===== config.mk =====
export PLATFORM = asap7
export DESIGN_NAME = game_sequencer
export DESIGN_NICKNAME = d
export VERILOG_FILES = /design/src/rtl/bricks_pkg.sv /design/src/rtl/tick_gen.sv /design/src/rtl/game_sequencer.sv
export SDC_FILE = /design/constraint.sdc
export NUM_CORES = 1
export LEC_CHECK = 0
export BUFFER_PORTS_ARGS = -buffer_cell BUFx2_ASAP7_75t_R
export CAP_MARGIN = 5
export CORE_MARGIN = 1
export CORE_UTILIZATION = 45
export CORNER = BC
export CTS_BUF_LIST = BUFx8_ASAP7_75t_R
export DETAILED_ROUTE_END_ITERATION = 10
export GPL_ROUTABILITY_DRIVEN = 0
export GPL_TIMING_DRIVEN = 0
export PLACE_DENSITY = 0.79
export SETUP_SLACK_MARGIN = 40.0
export SYNTH_ARGS = -nofsm -noshare
export SYNTH_HDL_FRONTEND = slang
export SYNTH_SLANG_ARGS = --single-unit

===== constraint.sdc =====
# times in ps, capacitances in fF
create_clock -name clock -period 300 [get_ports clock]
set_input_delay 60 -clock clock [delete_from_list [all_inputs] [get_ports clock]]
set_output_delay 60 -clock clock [all_outputs]
set_load 0.5 [all_outputs]

===== src/rtl/bricks_pkg.sv =====
// bricks_pkg: shared state encoding, keypad codes and field width for the bricks game.
package bricks_pkg;
    typedef enum logic [2:0] {
        IDLE  = 3'd0,
        SERVE = 3'd1,
        PLAY  = 3'd2,
        PAUSE = 3'd3,
        MISS  = 3'd4,
        OVER  = 3'd5,
        WIN   = 3'd6
    } state_t;
    localparam logic [3:0] KEY_NONE  = 4'h0;
    localparam logic [3:0] KEY_START = 4'hA;
    localparam logic [3:0] KEY_PAUSE = 4'hB;
    localparam int BRICK_W = 96;
endpackage


===== src/rtl/tick_gen.sv =====
// tick_gen: free-running modulo-DIV counter; tick is high during the last count.
module tick_gen #(
    parameter int DIV = 50
) (
    input  logic clock,
    input  logic reset,
    output logic tick
);
    localparam int W = $clog2(DIV);
    logic [W-1:0] count_q, count_d;
    assign tick = count_q == W'(DIV - 1);
    always_comb count_d = tick ? '0 : count_q + W'(1);
    always_ff @(posedge clock) begin
        if (reset) count_q <= '0;
        else       count_q <= count_d;
    end
endmodule


===== src/rtl/game_sequencer.sv =====
// game_sequencer: bricks game controller; phases the ball/plate datapath, gates
// motion with move_en and tracks lives.
module game_sequencer
    import bricks_pkg::*;
#(
    parameter int TICK_DIV    = 50,
    parameter int LIVES       = 3,
    parameter int SERVE_TICKS = 4,
    parameter int MISS_TICKS  = 6
) (
    input  logic               clock,
    input  logic               reset,
    input  logic [3:0]         control,
    input  logic               ball_miss,
    input  logic [BRICK_W-1:0] bricks,
    output logic               move_en,
    output logic               ball_reload,
    output logic               bricks_reload,
    output logic [2:0]         lives,
    output logic [2:0]         state,
    output logic               game_over,
    output logic               win
);
    localparam logic [2:0] LIVES_N = 3'(LIVES);
    localparam logic [7:0] SERVE_N = 8'(SERVE_TICKS);
    localparam logic [7:0] MISS_N  = 8'(MISS_TICKS);

    state_t     state_q, state_d;
    logic [2:0] lives_q, lives_d;
    logic [7:0] phase_q, phase_d, phase_inc;
    logic [3:0] prev_control_q;
    logic       move_en_q, move_en_d, ball_reload_q, ball_reload_d;
    logic       bricks_reload_q, bricks_reload_d, game_over_q, game_over_d, win_q, win_d;
    logic       tick, start_edge, pause_edge;

    tick_gen #(.DIV(TICK_DIV)) u_tick (.clock(clock), .reset(reset), .tick(tick));

    assign start_edge = control == KEY_START && prev_control_q != KEY_START;
    assign pause_edge = control == KEY_PAUSE && prev_control_q != KEY_PAUSE;
    assign phase_inc  = phase_q + 8'd1;

    always_comb begin
        state_d         = state_q;
        lives_d         = lives_q;
        phase_d         = phase_q;
        move_en_d       = 1'b0;
        ball_reload_d   = 1'b0;
        bricks_reload_d = 1'b0;
        case (state_q)
            IDLE, OVER, WIN: if (start_edge) begin
                state_d         = SERVE;
                ball_reload_d   = 1'b1;
                bricks_reload_d = 1'b1;
                lives_d         = LIVES_N;
                phase_d         = '0;
            end
            SERVE: if (tick) begin
                phase_d = phase_inc;
                if (phase_inc == SERVE_N) begin
                    state_d = PLAY;
                    phase_d = '0;
                end
            end
            // A cleared field outranks a simultaneous miss.
            PLAY: if (bricks == '0) state_d = WIN;
                else if (ball_miss && lives_q <= 3'd1) begin
                    lives_d = '0;
                    state_d = OVER;
                end else if (ball_miss) begin
                    lives_d = lives_q - 3'd1;
                    state_d = MISS;
                    phase_d = '0;
                end else if (pause_edge) state_d = PAUSE;
                else move_en_d = tick;
            PAUSE: if (pause_edge) state_d = PLAY;
            MISS: if (tick) begin
                phase_d = phase_inc;
                if (phase_inc == MISS_N) begin
                    state_d       = SERVE;
                    ball_reload_d = 1'b1;
                    phase_d       = '0;
                end
            end
            default: state_d = IDLE;
        endcase
        game_over_d = state_d == OVER;
        win_d       = state_d == WIN;
    end

    always_ff @(posedge clock) begin
        if (reset) begin
            state_q         <= IDLE;
            lives_q         <= LIVES_N;
            phase_q         <= '0;
            prev_control_q  <= KEY_NONE;
            move_en_q       <= 1'b0;
            ball_reload_q   <= 1'b0;
            bricks_reload_q <= 1'b0;
            game_over_q     <= 1'b0;
            win_q           <= 1'b0;
        end else begin
            state_q         <= state_d;
            lives_q         <= lives_d;
            phase_q         <= phase_d;
            prev_control_q  <= control;
            move_en_q       <= move_en_d;
            ball_reload_q   <= ball_reload_d;
            bricks_reload_q <= bricks_reload_d;
            game_over_q     <= game_over_d;
            win_q           <= win_d;
        end
    end

    assign move_en       = move_en_q;
    assign ball_reload   = ball_reload_q;
    assign bricks_reload = bricks_reload_q;
    assign lives         = lives_q;
    assign state         = state_q;
    assign game_over     = game_over_q;
    assign win           = win_q;
endmodule


== Word level (Yosys, flattened, before mapping) ==
Index checks and enable logic that the tools add are counted.

* Register bits: 29
* Latch bits: 0
* RAM bits: 0
* ROM bits: 0
* Input bits: 103
* Output and inout bits: 11
* Word-level logic and storage cells: 80
* Memories kept: 0

* $add $sub $neg: 3
* $mul: 0
* Divide/modulo/power cells: 0
* $lt $le $gt $ge: 1
* Equality and inequality tests: 22
* Shifts and indexed selects: 0
* Mux-type cells: 29
* Bitwise operators: 2
* Reduce and logical (&&, ||, !) cells: 13

{| class="wikitable"
|+ Operators with widths
! operator !! number
|-
| logical NOT 96 bit || 1
|-
| 2-to-1 mux 8 bit || 8
|-
| 2-to-1 mux 3 bit || 14
|-
| case mux 8 bit (4 select lines) || 1
|-
| == test 8 x 3 -> 1 bit (second input constant) || 2
|-
| == test 3 bit (second input constant) || 5
|-
| case mux 3 bit (5 select lines) || 1
|-
| != test 2 bit (second input constant) || 6
|-
| adder 8 x 1 -> 8 bit (second input constant) || 1
|-
| == test 4 bit (second input constant) || 2
|-
| != test 4 bit (second input constant) || 2
|-
| AND reduction 7 bit || 1
|-
| adder 6 x 1 -> 6 bit (second input constant) || 1
|-
| == test 3 x 2 -> 1 bit (second input constant) || 2
|-
| == test 6 bit (second input constant) || 1
|-
| case mux 3 bit (2 select lines) || 1
|-
| OR reduction 6 bit || 1
|-
| AND reduction 4 bit || 1
|-
| nonzero test 4 bit || 1
|-
| OR reduction 2 bit || 2
|-
| == test 3 x 1 -> 1 bit (second input constant) || 1
|-
| <= comparator 3 x 1 -> 1 bit (second input constant) || 1
|-
| logical AND 1 bit || 3
|-
| logical NOT 3 bit || 1
|-
| 7 further kinds || 10
|}

== Longest topological paths before layout ==
Gate-level depths: netlist of the first run.

* Depth in word-level cells: 8
* Gate-level depth with buffers: 8
* Mapped depth without buffers: 7

== Modules after synthesis ==
From an unflattened synthesis of the first run, not the netlist that was laid out.

* Cells, all modules: 268
* Area total of the unflattened synthesis: 31.639 µm²

{| class="wikitable"
|+ Modules (own cells, without submodules)
! module !! times used !! cells an instance !! area an instance (µm²) !! sequential area each (µm²)
|-
| game_sequencer || 1 || 243 || 28.008 || 6.707
|-
| tick_gen || 1 || 25 || 3.630 || 1.750
|}

== Worst setup path after synthesis of the first run ==
Ideal clock, no wire load.

* Path type: in2reg
* Start: input port bricks[70]
* End: register phase_q[2]
* Setup time: 15.1 ps
* Arrival time: 243.0 ps
* Required time: 284.9 ps
* Setup slack: 41.9 ps
* Stages: 8
* Buffers on the path: 1
* Cell sequence: OR4x1 > OR5x1 > OR4x1 > OA31x2 > OA211x2 > BUFx12f > AOI21x1 > OA21x2

* Cells in the longest elaborated chain, start to end: 3

{| class="wikitable"
|+ Ends and longest elaborated chain
! item !! line !! text
|-
| from (decl) || game_sequencer.sv:15 || <nowiki>input logic [BRICK_W-1:0] bricks,</nowiki>
|-
| logical NOT 96 bit || game_sequencer.sv:65 || <nowiki>PLAY: if (bricks == '0) state_d = WIN;</nowiki>
|-
| != test 2 bit (no source line) || - ||
|-
| AND reduction 7 bit (no source line) || - ||
|-
| to (signal assigned) || game_sequencer.sv:104 || <nowiki>phase_q <= phase_d;</nowiki>
|-
| to (decl) || game_sequencer.sv:30 || <nowiki>logic [7:0] phase_q, phase_d, phase_inc;</nowiki>
|}

Every way passes these cells.
A chain may end at the register's enable or synchronous reset.

== Worst setup path in the final report of the first run ==
* Start: register state_q[1] (netlist: state[1])
* End: register phase_q[0]

* Cells in the longest elaborated chain, start to end: 4
* Elaborated cells between the ends (all ways): 16
* Classes of those cells: eq/ne: 11; mux: 1; reduce/logical: 4

{| class="wikitable"
|+ Ends and longest elaborated chain
! item !! line !! text
|-
| from (decl) || game_sequencer.sv:28 || <nowiki>state_t state_q, state_d;</nowiki>
|-
| from (signal assigned) || game_sequencer.sv:102 || <nowiki>state_q <= state_d;</nowiki>
|-
| == test 3 bit / logical NOT 3 bit (equally long branches) || game_sequencer.sv:49 || <nowiki>case (state_q)</nowiki>
|-
| OR reduction 3 bit || game_sequencer.sv:49 ||
|-
| nonzero test 4 bit (no source line) / != test 2 bit (equally long branches) || - ||
|-
| AND reduction 7 bit (no source line) || - ||
|}

Parallel ways exist; a longest one is shown, timed or not.

==> impl_results.md, run 1 <==
- Xor/xnor share of the synthesized area: around 1.7%
- Core ar.: a little under 60 um2
- Pins Over Slew Limit: 0
- Hold Violations, Final: 0
- Ranking of synthesized cells by area: DFFHQNx1 30%, OR4x1 6.2%, OA21x2 5.5%
- Nets: 450
- Diode count: 0
- Top FF cell, synth: DFFHQNx1
- WP data arrival: around 280 ps
- Cell Rows: 28
- Maxcap violations: 0
- Die width: just under 10 um
- CTS Sinks: 29
- Mapped Cells: 228
- Post-Place Setup Slack: 20.1 ps
- Largest net degree at the start of global routing: 11
- Synthesized Nets: roughly 330
- Post-route ant nets: 0
- Area leader, netlist: DFFHQNx1
- Final worst path period need: 250 ps
- Synthesized area per cell: roughly 0.12 um2
- Most frequent cells in the layout: 116 x BUFx2, 29 x DFFHQNx1, 22 x INVx1
- DR iter-0 viols: 47
- Total number of yosys warnings: 1
- Worst skew pair latency: approximately 36 ps
- Number of global-route vias before repair: approximately 2600
- Starting density of the core: 47.4%
- Slew @ Worst Pin: 50.5 ps
- Path depth of the worst reg2reg path: 8
- Setup TNS: 0 ps
- CTS tree: built
- Final setup fails: 0
- Final WL: 713 um
- Crit Path Max Fanout: 10
- Highest Clock Rate: about 4.0 GHz
- Largest family of logic cells by synthesized area: simple AND/OR/NAND/NOR gates
- Seq/Total Area, Yosys: 30.1%
- Final worst-path setup slack: roughly 50 ps
- Final Total Pwr: ~0.00036 W
- Post-cts hold buffer count: 0
- Commonest non-fill, non-tap cell in the layout: BUFx2
- Flop2flop setup slack: between 40 and 50 ps
- VDD IR max: ~0.0028 V
- Grt ovf: 0
- Endpoint type of the worst setup path: register
- RSZ-0062 raised after global routing: false
- Post CTS Setup Buffer Count: 0
- Post-synth cell types: 35
- Run status: finished, final reports clean
- Area of the multi-input gates: ~18 um2
- DR DRC count: 0
- Synthesized area: 28.1 um2
- Die area: approximately 100 um2
- PD cells: slightly above 9000 mW/mm2
- Total track usage: a little under a tenth
- Compound-cell area share of the yosys netlist: 22.8%
- FFs w/ async S/R, synth: 0%
- First-pass GRT wire length: ~1200 um
- Fill cells: roughly 320
- Skew final: 1.82 ps
- FF+latch count, synth: 29
- Crit path kind: register to register
- Element type at the critical path start: register
- Clock buffer depth: 2
- Post-synth top area share: approximately 30%
- Reg clk slew, reported paths: approximately 11 ps
- H-tree Lvls: 2
- First drt pass iteration count: 3
- Hold Path Class: primary input to register
- Final Util: 66.0%
- Ports: around 110
- Share of post-route cells with drive strength above 1: 53.4%
- Buffers added on ports: 112
- Die Y: approximately 9.9 um
- Syn-to-layout area delta: 39.2%
- PostCTS Resize Cnt: 0
- Via count: between 2000 and 3000
- Final worst-path cycle share: around 83%
- Storage cell area: between 8 and 9 um2
- Worst Path Required: 331 ps
- Adder-cell share of the synthesized area: 0%
- CTS Root Cell: BUFx8
- Via density: ~6.5
- CTS buffer count: 5
- Slew HR: a little over four fifths
- Placed Cells: 396
- Lkg Pwr: about 25 nW
- Post-Layout Cell Count: 404
- Detailed placer's ending HPWL: 613 um
- Hold Path Depth: 2
- WL/cell: 1.76 um
- Simple-Gate Fraction of Synth Area: around two fifths
## report_power, final
| group | switching, W | total (W) | internal, W |
|---|---|---|---|
| combinational | 0.0000214 | 0.0000573 | 0.0000359 |
| sequential | 0.00000259 | 0.000152 | 0.000149 |
| clock | 0.0000582 | 0.000152 | 0.0000937 |
## sequential cells by signal, indices dropped and copies added (netlist names)
name and count:
u_tick.count_q 6, bricks_reload 1, ball_reload 1, win 1, game_over 1, prev_control_q 4, move_en 1, lives 3
phase_q 8, state 3
## cell usage after synthesis (3+ instances only)
library cell  instances
AND2x2               11
AND3x1               15
AND4x1                6
AND4x2                4
AND5x1                3
AO21x1                8
AOI21x1              10
BUFx2                 4
DFFHQNx1             29
INVx1                22
NAND2x1              10
NOR2x1               12
OA211x2               7
OA21x2               15
OR2x2                 9
OR3x1                 8
OR3x2                 3
OR4x1                17
OR5x1                12
XOR2x2                3
## through the flow
| stage | instance area, um2 | hold slack [ps] |
|---|---|---|
| final | 39.1 | 37.6 |
| after floorplan | 28.1 | 37.5 |
| after global placement | 37.9 | 38.6 |
| after CTS | 39.1 | 37.2 |
| after detailed placement | 37.9 | 39.9 |
| after global routing | 39.1 | 36.8 |
## worst paths after layout
kind,startpoint,to
max,state[1],phase_q[0]
min,control[3],prev_control_q[3]
max reg2reg,state[1],phase_q[0]
min reg2reg,lives[2],lives[2]
## area by class of cell
class,count,area share [%]
repair buffers,112,20.9
inverters,24,2.76
well taps,56,4.18
plain buffers,7,2.01
clock buffers,6,2.69
flip-flops and latches,29,21.6
clock inverters,2,0.410
multi-input cells,168,45.4
## critical path, stage by stage (launching register included)
cell and delay [ps]:
DFFHQNx1 52, INVx2 17, OR3x1 35, AND2x2 25, OA222x2 26, OA211x2 37
BUFx12f 19, AND3x1 14, OA21x2 16
## metal layers
layer	share of wire (%)	up-vias	GRT usage, %	routed length, um
M1	-	1093	-	-
M2	34	1285	16.3	240
M3	44	210	17.2	313
M4	18	31	7.61	126
M5	4.6	0	3.83	33
M6	0	0	0	0
M7	0	-	0	0
## kinds of logic after synthesis
group	count (synthesis)
XOR/XNOR	3
buffers and inverters	31
AO/OA/AOI/OAI	53
flip-flops	29
AND/OR/NAND/NOR	112
(Power assumes the default switching activity.)
==> run 2: changes to the inputs <==
Clock period 300 ps to 243 ps, I/O delays scaled along.
==> run 2 against run 1 <==
Net effect: combinational power up 38%; cell area up 6.2%; clock power up 9%; hold slack worse by 10 ps; largest cell class unchanged; highest routed layer unchanged; largest power group unchanged; non-clock buffer count up 21; via count up 7.8%.
==> impl_results.md, run 2 (synthesized netlist as in run 1, its figures left out) <==
- Run status: finished, final reports clean
- Worst skew pair latency: 35 ps
- Post-Layout Cell Count: between 400 and 500
- Cell Rows: 28
- Maxcap violations: 0
- Final Util: a little over two thirds
- Die width: approximately 10 um
- VDD IR max: about 0.0028 V
- Ports: 114
- Slowest CP cell: DFFHQNx1
- Largest net degree at the start of global routing: 11
- H-tree Lvls: 2
- Final Cell Area: ~42 um2
- Biggest register: phase_q
- Slew @ Worst Pin: ~54 ps
- Nets: 471
- Hold Path Class: primary input to register
- Clock buffer depth: 2
- Via density: approximately 6.6
- Max FFs per register: 8
- CTS buffer count: 5
- Syn-to-layout area delta: 47.8%
- Pins Over Slew Limit: 0
- Hold WS: 27.2 ps
- Path depth of the worst reg2reg path: 7
- DR DRC count: 0
- WL/cell: approximately 1.9 um
- Die Y: 9.90 um
- Buffers added on ports: 112
- RR Endpoint: phase_q[7]
- Commonest non-fill, non-tap cell in the layout: BUFx2
- Core ar.: around 60 um2
- Reg clk slew, reported paths: ~11 ps
- Final worst path period need: 224 ps
- Final setup fails: 0
- M3 routed WL: between 300 and 400 um
- Slew HR: around 83%
- Crit path kind: register to register
- First-pass GRT wire length: 1270 um
- Most frequent cells in the layout: 112 x BUFx2, 26 x DFFHQNx1, 23 x BUFx3
- CTS tree: built
- Endpoint type of the worst setup path: register
- Critical Path, Cell by Cell: NOR2x1, AND5x2, OA222x2, OA211x2, BUFx3, AND4x2, OA21x2
- Number of global-route vias before repair: around 2800
- PD cells: roughly 10000 mW/mm2
- M4 wire length: around 140 um
- CTS Sinks: 29
- Starting density of the core: 47.4%
- Die area: ~98 um2
- Wire length on M2: about 260 um
- WP data arrival: ~250 ps
- Skew final: approximately 1.8 ps
- Placed instance area: ~38 um2
- CTS Root Cell: BUFx8
- CP max stage delay: 44 ps
- Final Total Pwr: 0.000432 W
- Share of post-route cells with drive strength above 1: approximately three fifths
- Lkg Pwr: 28.4 nW
- Flop2flop setup slack: about 19 ps
- Worst Path Required: between 200 and 300 ps
- Final WL: between 700 and 800 um
- Post-route ant nets: 0
- Grt ovf: 0
- RSZ-0062 raised after global routing: true
- Detailed placer's ending HPWL: 611 um
- Element type at the critical path start: register
- Total track usage: about a tenth
- Crit Path Max Fanout: 6
- First drt pass iteration count: 4
- CP endpoint: phase_q[7]
- Placed Cells: 396
- Post-cts hold buffer count: 0
- Via count: 2822
- Biggest regs: phase_q: 8 flops, u_tick.count_q: 6 flops, prev_control_q: 4 flops
- Fill cells: 302
- Final worst-path cycle share: between 90% and 100%
- Highest Clock Rate: 4.47 GHz
- Diode count: 0
- Hold Violations, Final: 0
- FF-to-FF Start: u_tick.count_q[4]
- DR iter-0 viols: 43
- Origin of the worst setup path: u_tick.count_q[4]
-- run 2: cell types whose count changed in the layout (fill, tap and decap cells not counted), sizes merged --
| cell | previous run | this run |
|---|---|---|
| BUF | 125 | 145 |
| INV | 26 | 27 |
-- run 2: final cells by class --
type	count	area [um2]	share of cell area (%)
inverters	24	1.11	2.67
multi-input cells	168	18.2	43.8
repair buffers	133	10.2	24.5
flip-flops and latches	29	8.50	20.5
plain buffers	7	0.846	2.04
well taps	56	1.63	3.93
clock inverters	3	0.175	0.421
clock buffers	5	0.875	2.11
-- run 2: report_power, final --
part	switching [W]	total, W	internal (W)
sequential	0.00000362	0.000188	0.000184
clock	0.0000682	0.000165	0.0000971
combinational	0.0000289	0.0000789	0.0000500
-- run 2: critical path: cells and delay by family (launching register included) --
kind	cells	cell delay, ps
AND/OR/NAND/NOR	3	75
AO/OA/AOI/OAI	3	75
flip-flops	1	44
buffers and inverters	1	18
-- run 2: per-layer routing --
| metal | vias to the layer above | share of wire, % | GRT usage, % |
|---|---|---|---|
| M5 | 0 | 5.1 | 4.48 |
| M7 | - | 0 | 0 |
| M1 | 1135 | - | - |
| M3 | 262 | 44 | 18.5 |
| M2 | 1391 | 33 | 19.6 |
| M4 | 34 | 18 | 6.86 |
| M6 | 0 | 0 | 0 |
-- run 2: how the worst min path moves through the flow --
stage                                   end  cells past startpoint  slack, ps        from
after floorplan                    lives[2]                      1         38    lives[2]
after global placement             lives[2]                      1         39    lives[2]
after detailed placement           lives[2]                      1         39    lives[2]
after CTS                 prev_control_q[3]                      2         27  control[3]
after global routing      prev_control_q[1]                      2         26  control[1]
final                     prev_control_q[3]                      2         27  control[3]
-- run 2: per-stage QoR --
stage          setup WS, ps  setup TNS, ps
4_1_cts                21.2              0
5_1_grt                18.6              0
3_3_place_gp          -21.0           -153
3_5_place_dp          -21.5           -160
6_report               19.2              0
2_1_floorplan          4.59              0
-- run 2: what timing repair did --
action | 4_1_cts | 5_1_grt
resized for setup | 15 | 5
setup buffers | 18 | 2
setup endpoints to repair | 11 | 12
gates cloned | 1 | 0
pin swaps | 10 | 5
==> run 3: changes to the inputs <==
--- a/config.mk
+++ b/config.mk
@@ -15,3 +15,2 @@
 export GPL_ROUTABILITY_DRIVEN = 0
-export GPL_TIMING_DRIVEN = 0
 export PLACE_DENSITY = 0.79
==> constraint.sdc (replaced) <==
# times in ps, capacitances in fF
create_clock -name clock -period 243 [get_ports clock]
set_input_delay 36.45 -clock clock [delete_from_list [all_inputs] [get_ports clock]]
set_output_delay 36.45 -clock clock [all_outputs]
set_load 0.5 [all_outputs]
==> run 3 against run 2 <==
Net effect: cell area fell by 1.6%; via count is 1.8% lower; hold slack got worse by 12 ps; highest routed layer unchanged; wire length down 3.8%; clock power rose by 13%; non-clock buffer count down 6; total power rose by 4.1%; utilization shrank 1.1 points; combinational power fell by 4.4%; sequential power hardly changed; sequential cell count is the same; count of clock-buffer cells in the layout grew 1.
==> impl_results.md, run 3 (synthesized netlist as in run 1, its figures left out) <==
- DR iter-0 viols: 40
- Nets: ~470
- Highest Clock Rate: around 4.8 GHz
- Buffers added on ports: ~110
- Final worst path period need: 211 ps
- Lkg Pwr: ~27 nW
- Via count: ~2800
- VDD IR max: approximately 0.0031 V
- Pins Over Slew Limit: 0
- RR Endpoint: phase_q[3]
- DR DRC count: 0
- Endpoint type of the worst setup path: register
- Share of post-route cells with drive strength above 1: roughly 57%
- Post-route ant nets: 0
- Slowest CP cell: DFFHQNx2
- Critical Path, Cell by Cell: NAND2x1, OR2x2, AND2x4, OA222x2, OA211x2, AND5x1, OA21x2
- Placed Cells: 405
- WP data arrival: between 200 and 250 ps
- Fill cells: 311
- M3 Track Usage GR: between 15 and 20%
- Post-Place Setup Slack: -6.76 ps
- Grt ovf: 0
- GR Util M2: between 10% and 20%
- Ports: between 100 and 150
- First-pass GRT wire length: ~1200 um
- Final WL: between 700 and 800 um
- CP max stage delay: about 47 ps
- Detailed placer's ending HPWL: ~630 um
- Crit Path Max Fanout: 8
- CTS Sinks: 29
- Final setup fails: 0
- Number of global-route vias before repair: between 2000 and 3000
- Hold Path Depth: 2
- Slew HR: slightly below 80%
- H-tree Lvls: 2
- Hold Path Class: primary input to register
- CTS Root Cell: BUFx8
- Most Crowded Layer GR: M3
- Worst Path Buf+Inv: 0
- Die width: between 9 and 10 um
- Total track usage: under 10%
- CTS tree: built
- Starting density of the core: 47.4%
- Top delay family on crit path: simple AND/OR/NAND/NOR gates
- Worst Path Required: 271 ps
- Die area: between 90 and 100 um2
- Cell Rows: 28
- Via density: ~6.6
- Most frequent cells in the layout: 113 x BUFx2, 27 x DFFHQNx1, 22 x INVx1
- GR Layer Usage M4: ~6.7%
- Run status: finished, final reports clean
- Reg clk slew, reported paths: 11 ps
- Max FFs per register: 8
- Post-Layout Cell Count: 420
- First drt pass iteration count: 4
- Syn-to-layout area delta: 45.4%
- Hold Startpoint: control[3]
- Final worst-path setup slack: 32.5 ps
- FF-to-FF Start: state[1]
- Core ar.: 59.2 um2
- Skew final: approximately 1.8 ps
- CTS buffer count: 5
- Slew @ Worst Pin: between 70 and 80 ps
- Final worst-path cycle share: around 87%
- WL/cell: 1.81 um
- Final Cell Area: 40.8 um2
- Placed instance area: 38.6 um2
- Flop2flop setup slack: 32 ps
- Biggest regs: phase_q: 8 flops, u_tick.count_q: 6 flops, prev_control_q: 4 flops
- Commonest non-fill, non-tap cell in the layout: BUFx2
- Final Total Pwr: between 0.0004 and 0.0005 W
- Diode count: 0
- PD cells: 11000 mW/mm2
- Post-cts hold buffer count: 0
- Path depth of the worst reg2reg path: 7
- RSZ-0062 raised after global routing: true
- Clock buffer depth: 2
- Biggest register: phase_q
- Die Y: approximately 10 um
- Hold Violations, Final: 0
- Largest net degree at the start of global routing: 14
- Maxcap violations: 0
- Crit path kind: register to register
- Element type at the critical path start: register
- Hold EP: prev_control_q[3]
- Worst skew pair latency: ~35 ps
## run 3: layer usage
| metal | share of wire (%) | wire length (um) |
|---|---|---|
| M6 | 0 | 0 |
| M4 | 19 | 144 |
| M5 | 5.0 | 38 |
| M2 | 31 | 239 |
| M7 | 0 | 0 |
| M3 | 44 | 336 |
## run 3: power breakdown
| part | total (W) | leakage, nW | switching [W] | internal [W] |
|---|---|---|---|---|
| clock network | 0.000187 | 1.03 | 0.0000717 | 0.000116 |
| logic | 0.0000754 | 21.6 | 0.0000285 | 0.0000469 |
| registers | 0.000187 | 4.76 | 0.00000296 | 0.000184 |
| total | 0.000450 | 27.4 | 0.000103 | 0.000347 |
## run 3: worst max path at each step
stage                          start         end  cells past startpoint
after floorplan             state[1]  phase_q[2]                      8
after CTS                   state[0]  phase_q[3]                      7
after detailed placement  bricks[24]  phase_q[3]                      8
final                       state[1]  phase_q[3]                      7
after global routing        state[1]  phase_q[3]                      7
after global placement    bricks[24]  phase_q[3]                      8
## run 3: area by class of cell
class	instances	area, um2	area share [%]
clock buffers	6	1.05	2.57
clock inverters	2	0.160	0.393
inverters	24	1.08	2.64
multi-input cells	169	18.1	44.4
flip-flops and latches	29	8.49	20.8
well taps	56	1.63	4.00
repair buffers	134	10.3	25.2
## run 3: through the flow
step | TNS [ps] | hold WS (ps) | util (%)
floorplan | 0 | 37.5 | -
global placement | -7.97 | 39.8 | 65.2
detailed placement | -11.2 | 40.3 | 65.2
CTS | 0 | 14.7 | 68.2
global route | 0 | 14.2 | 69.0
finish | 0 | 14.9 | 69.0
## run 3: repair_timing
action | in CTS | in global routing
setup buffers | 4 | 2
endpoints found under the hold margin | 0 | 0
cloned | 1 | 0
endpoints found under the setup margin | 8 | 10
pin swaps | 7 | 8
resized for setup | 1 | 5
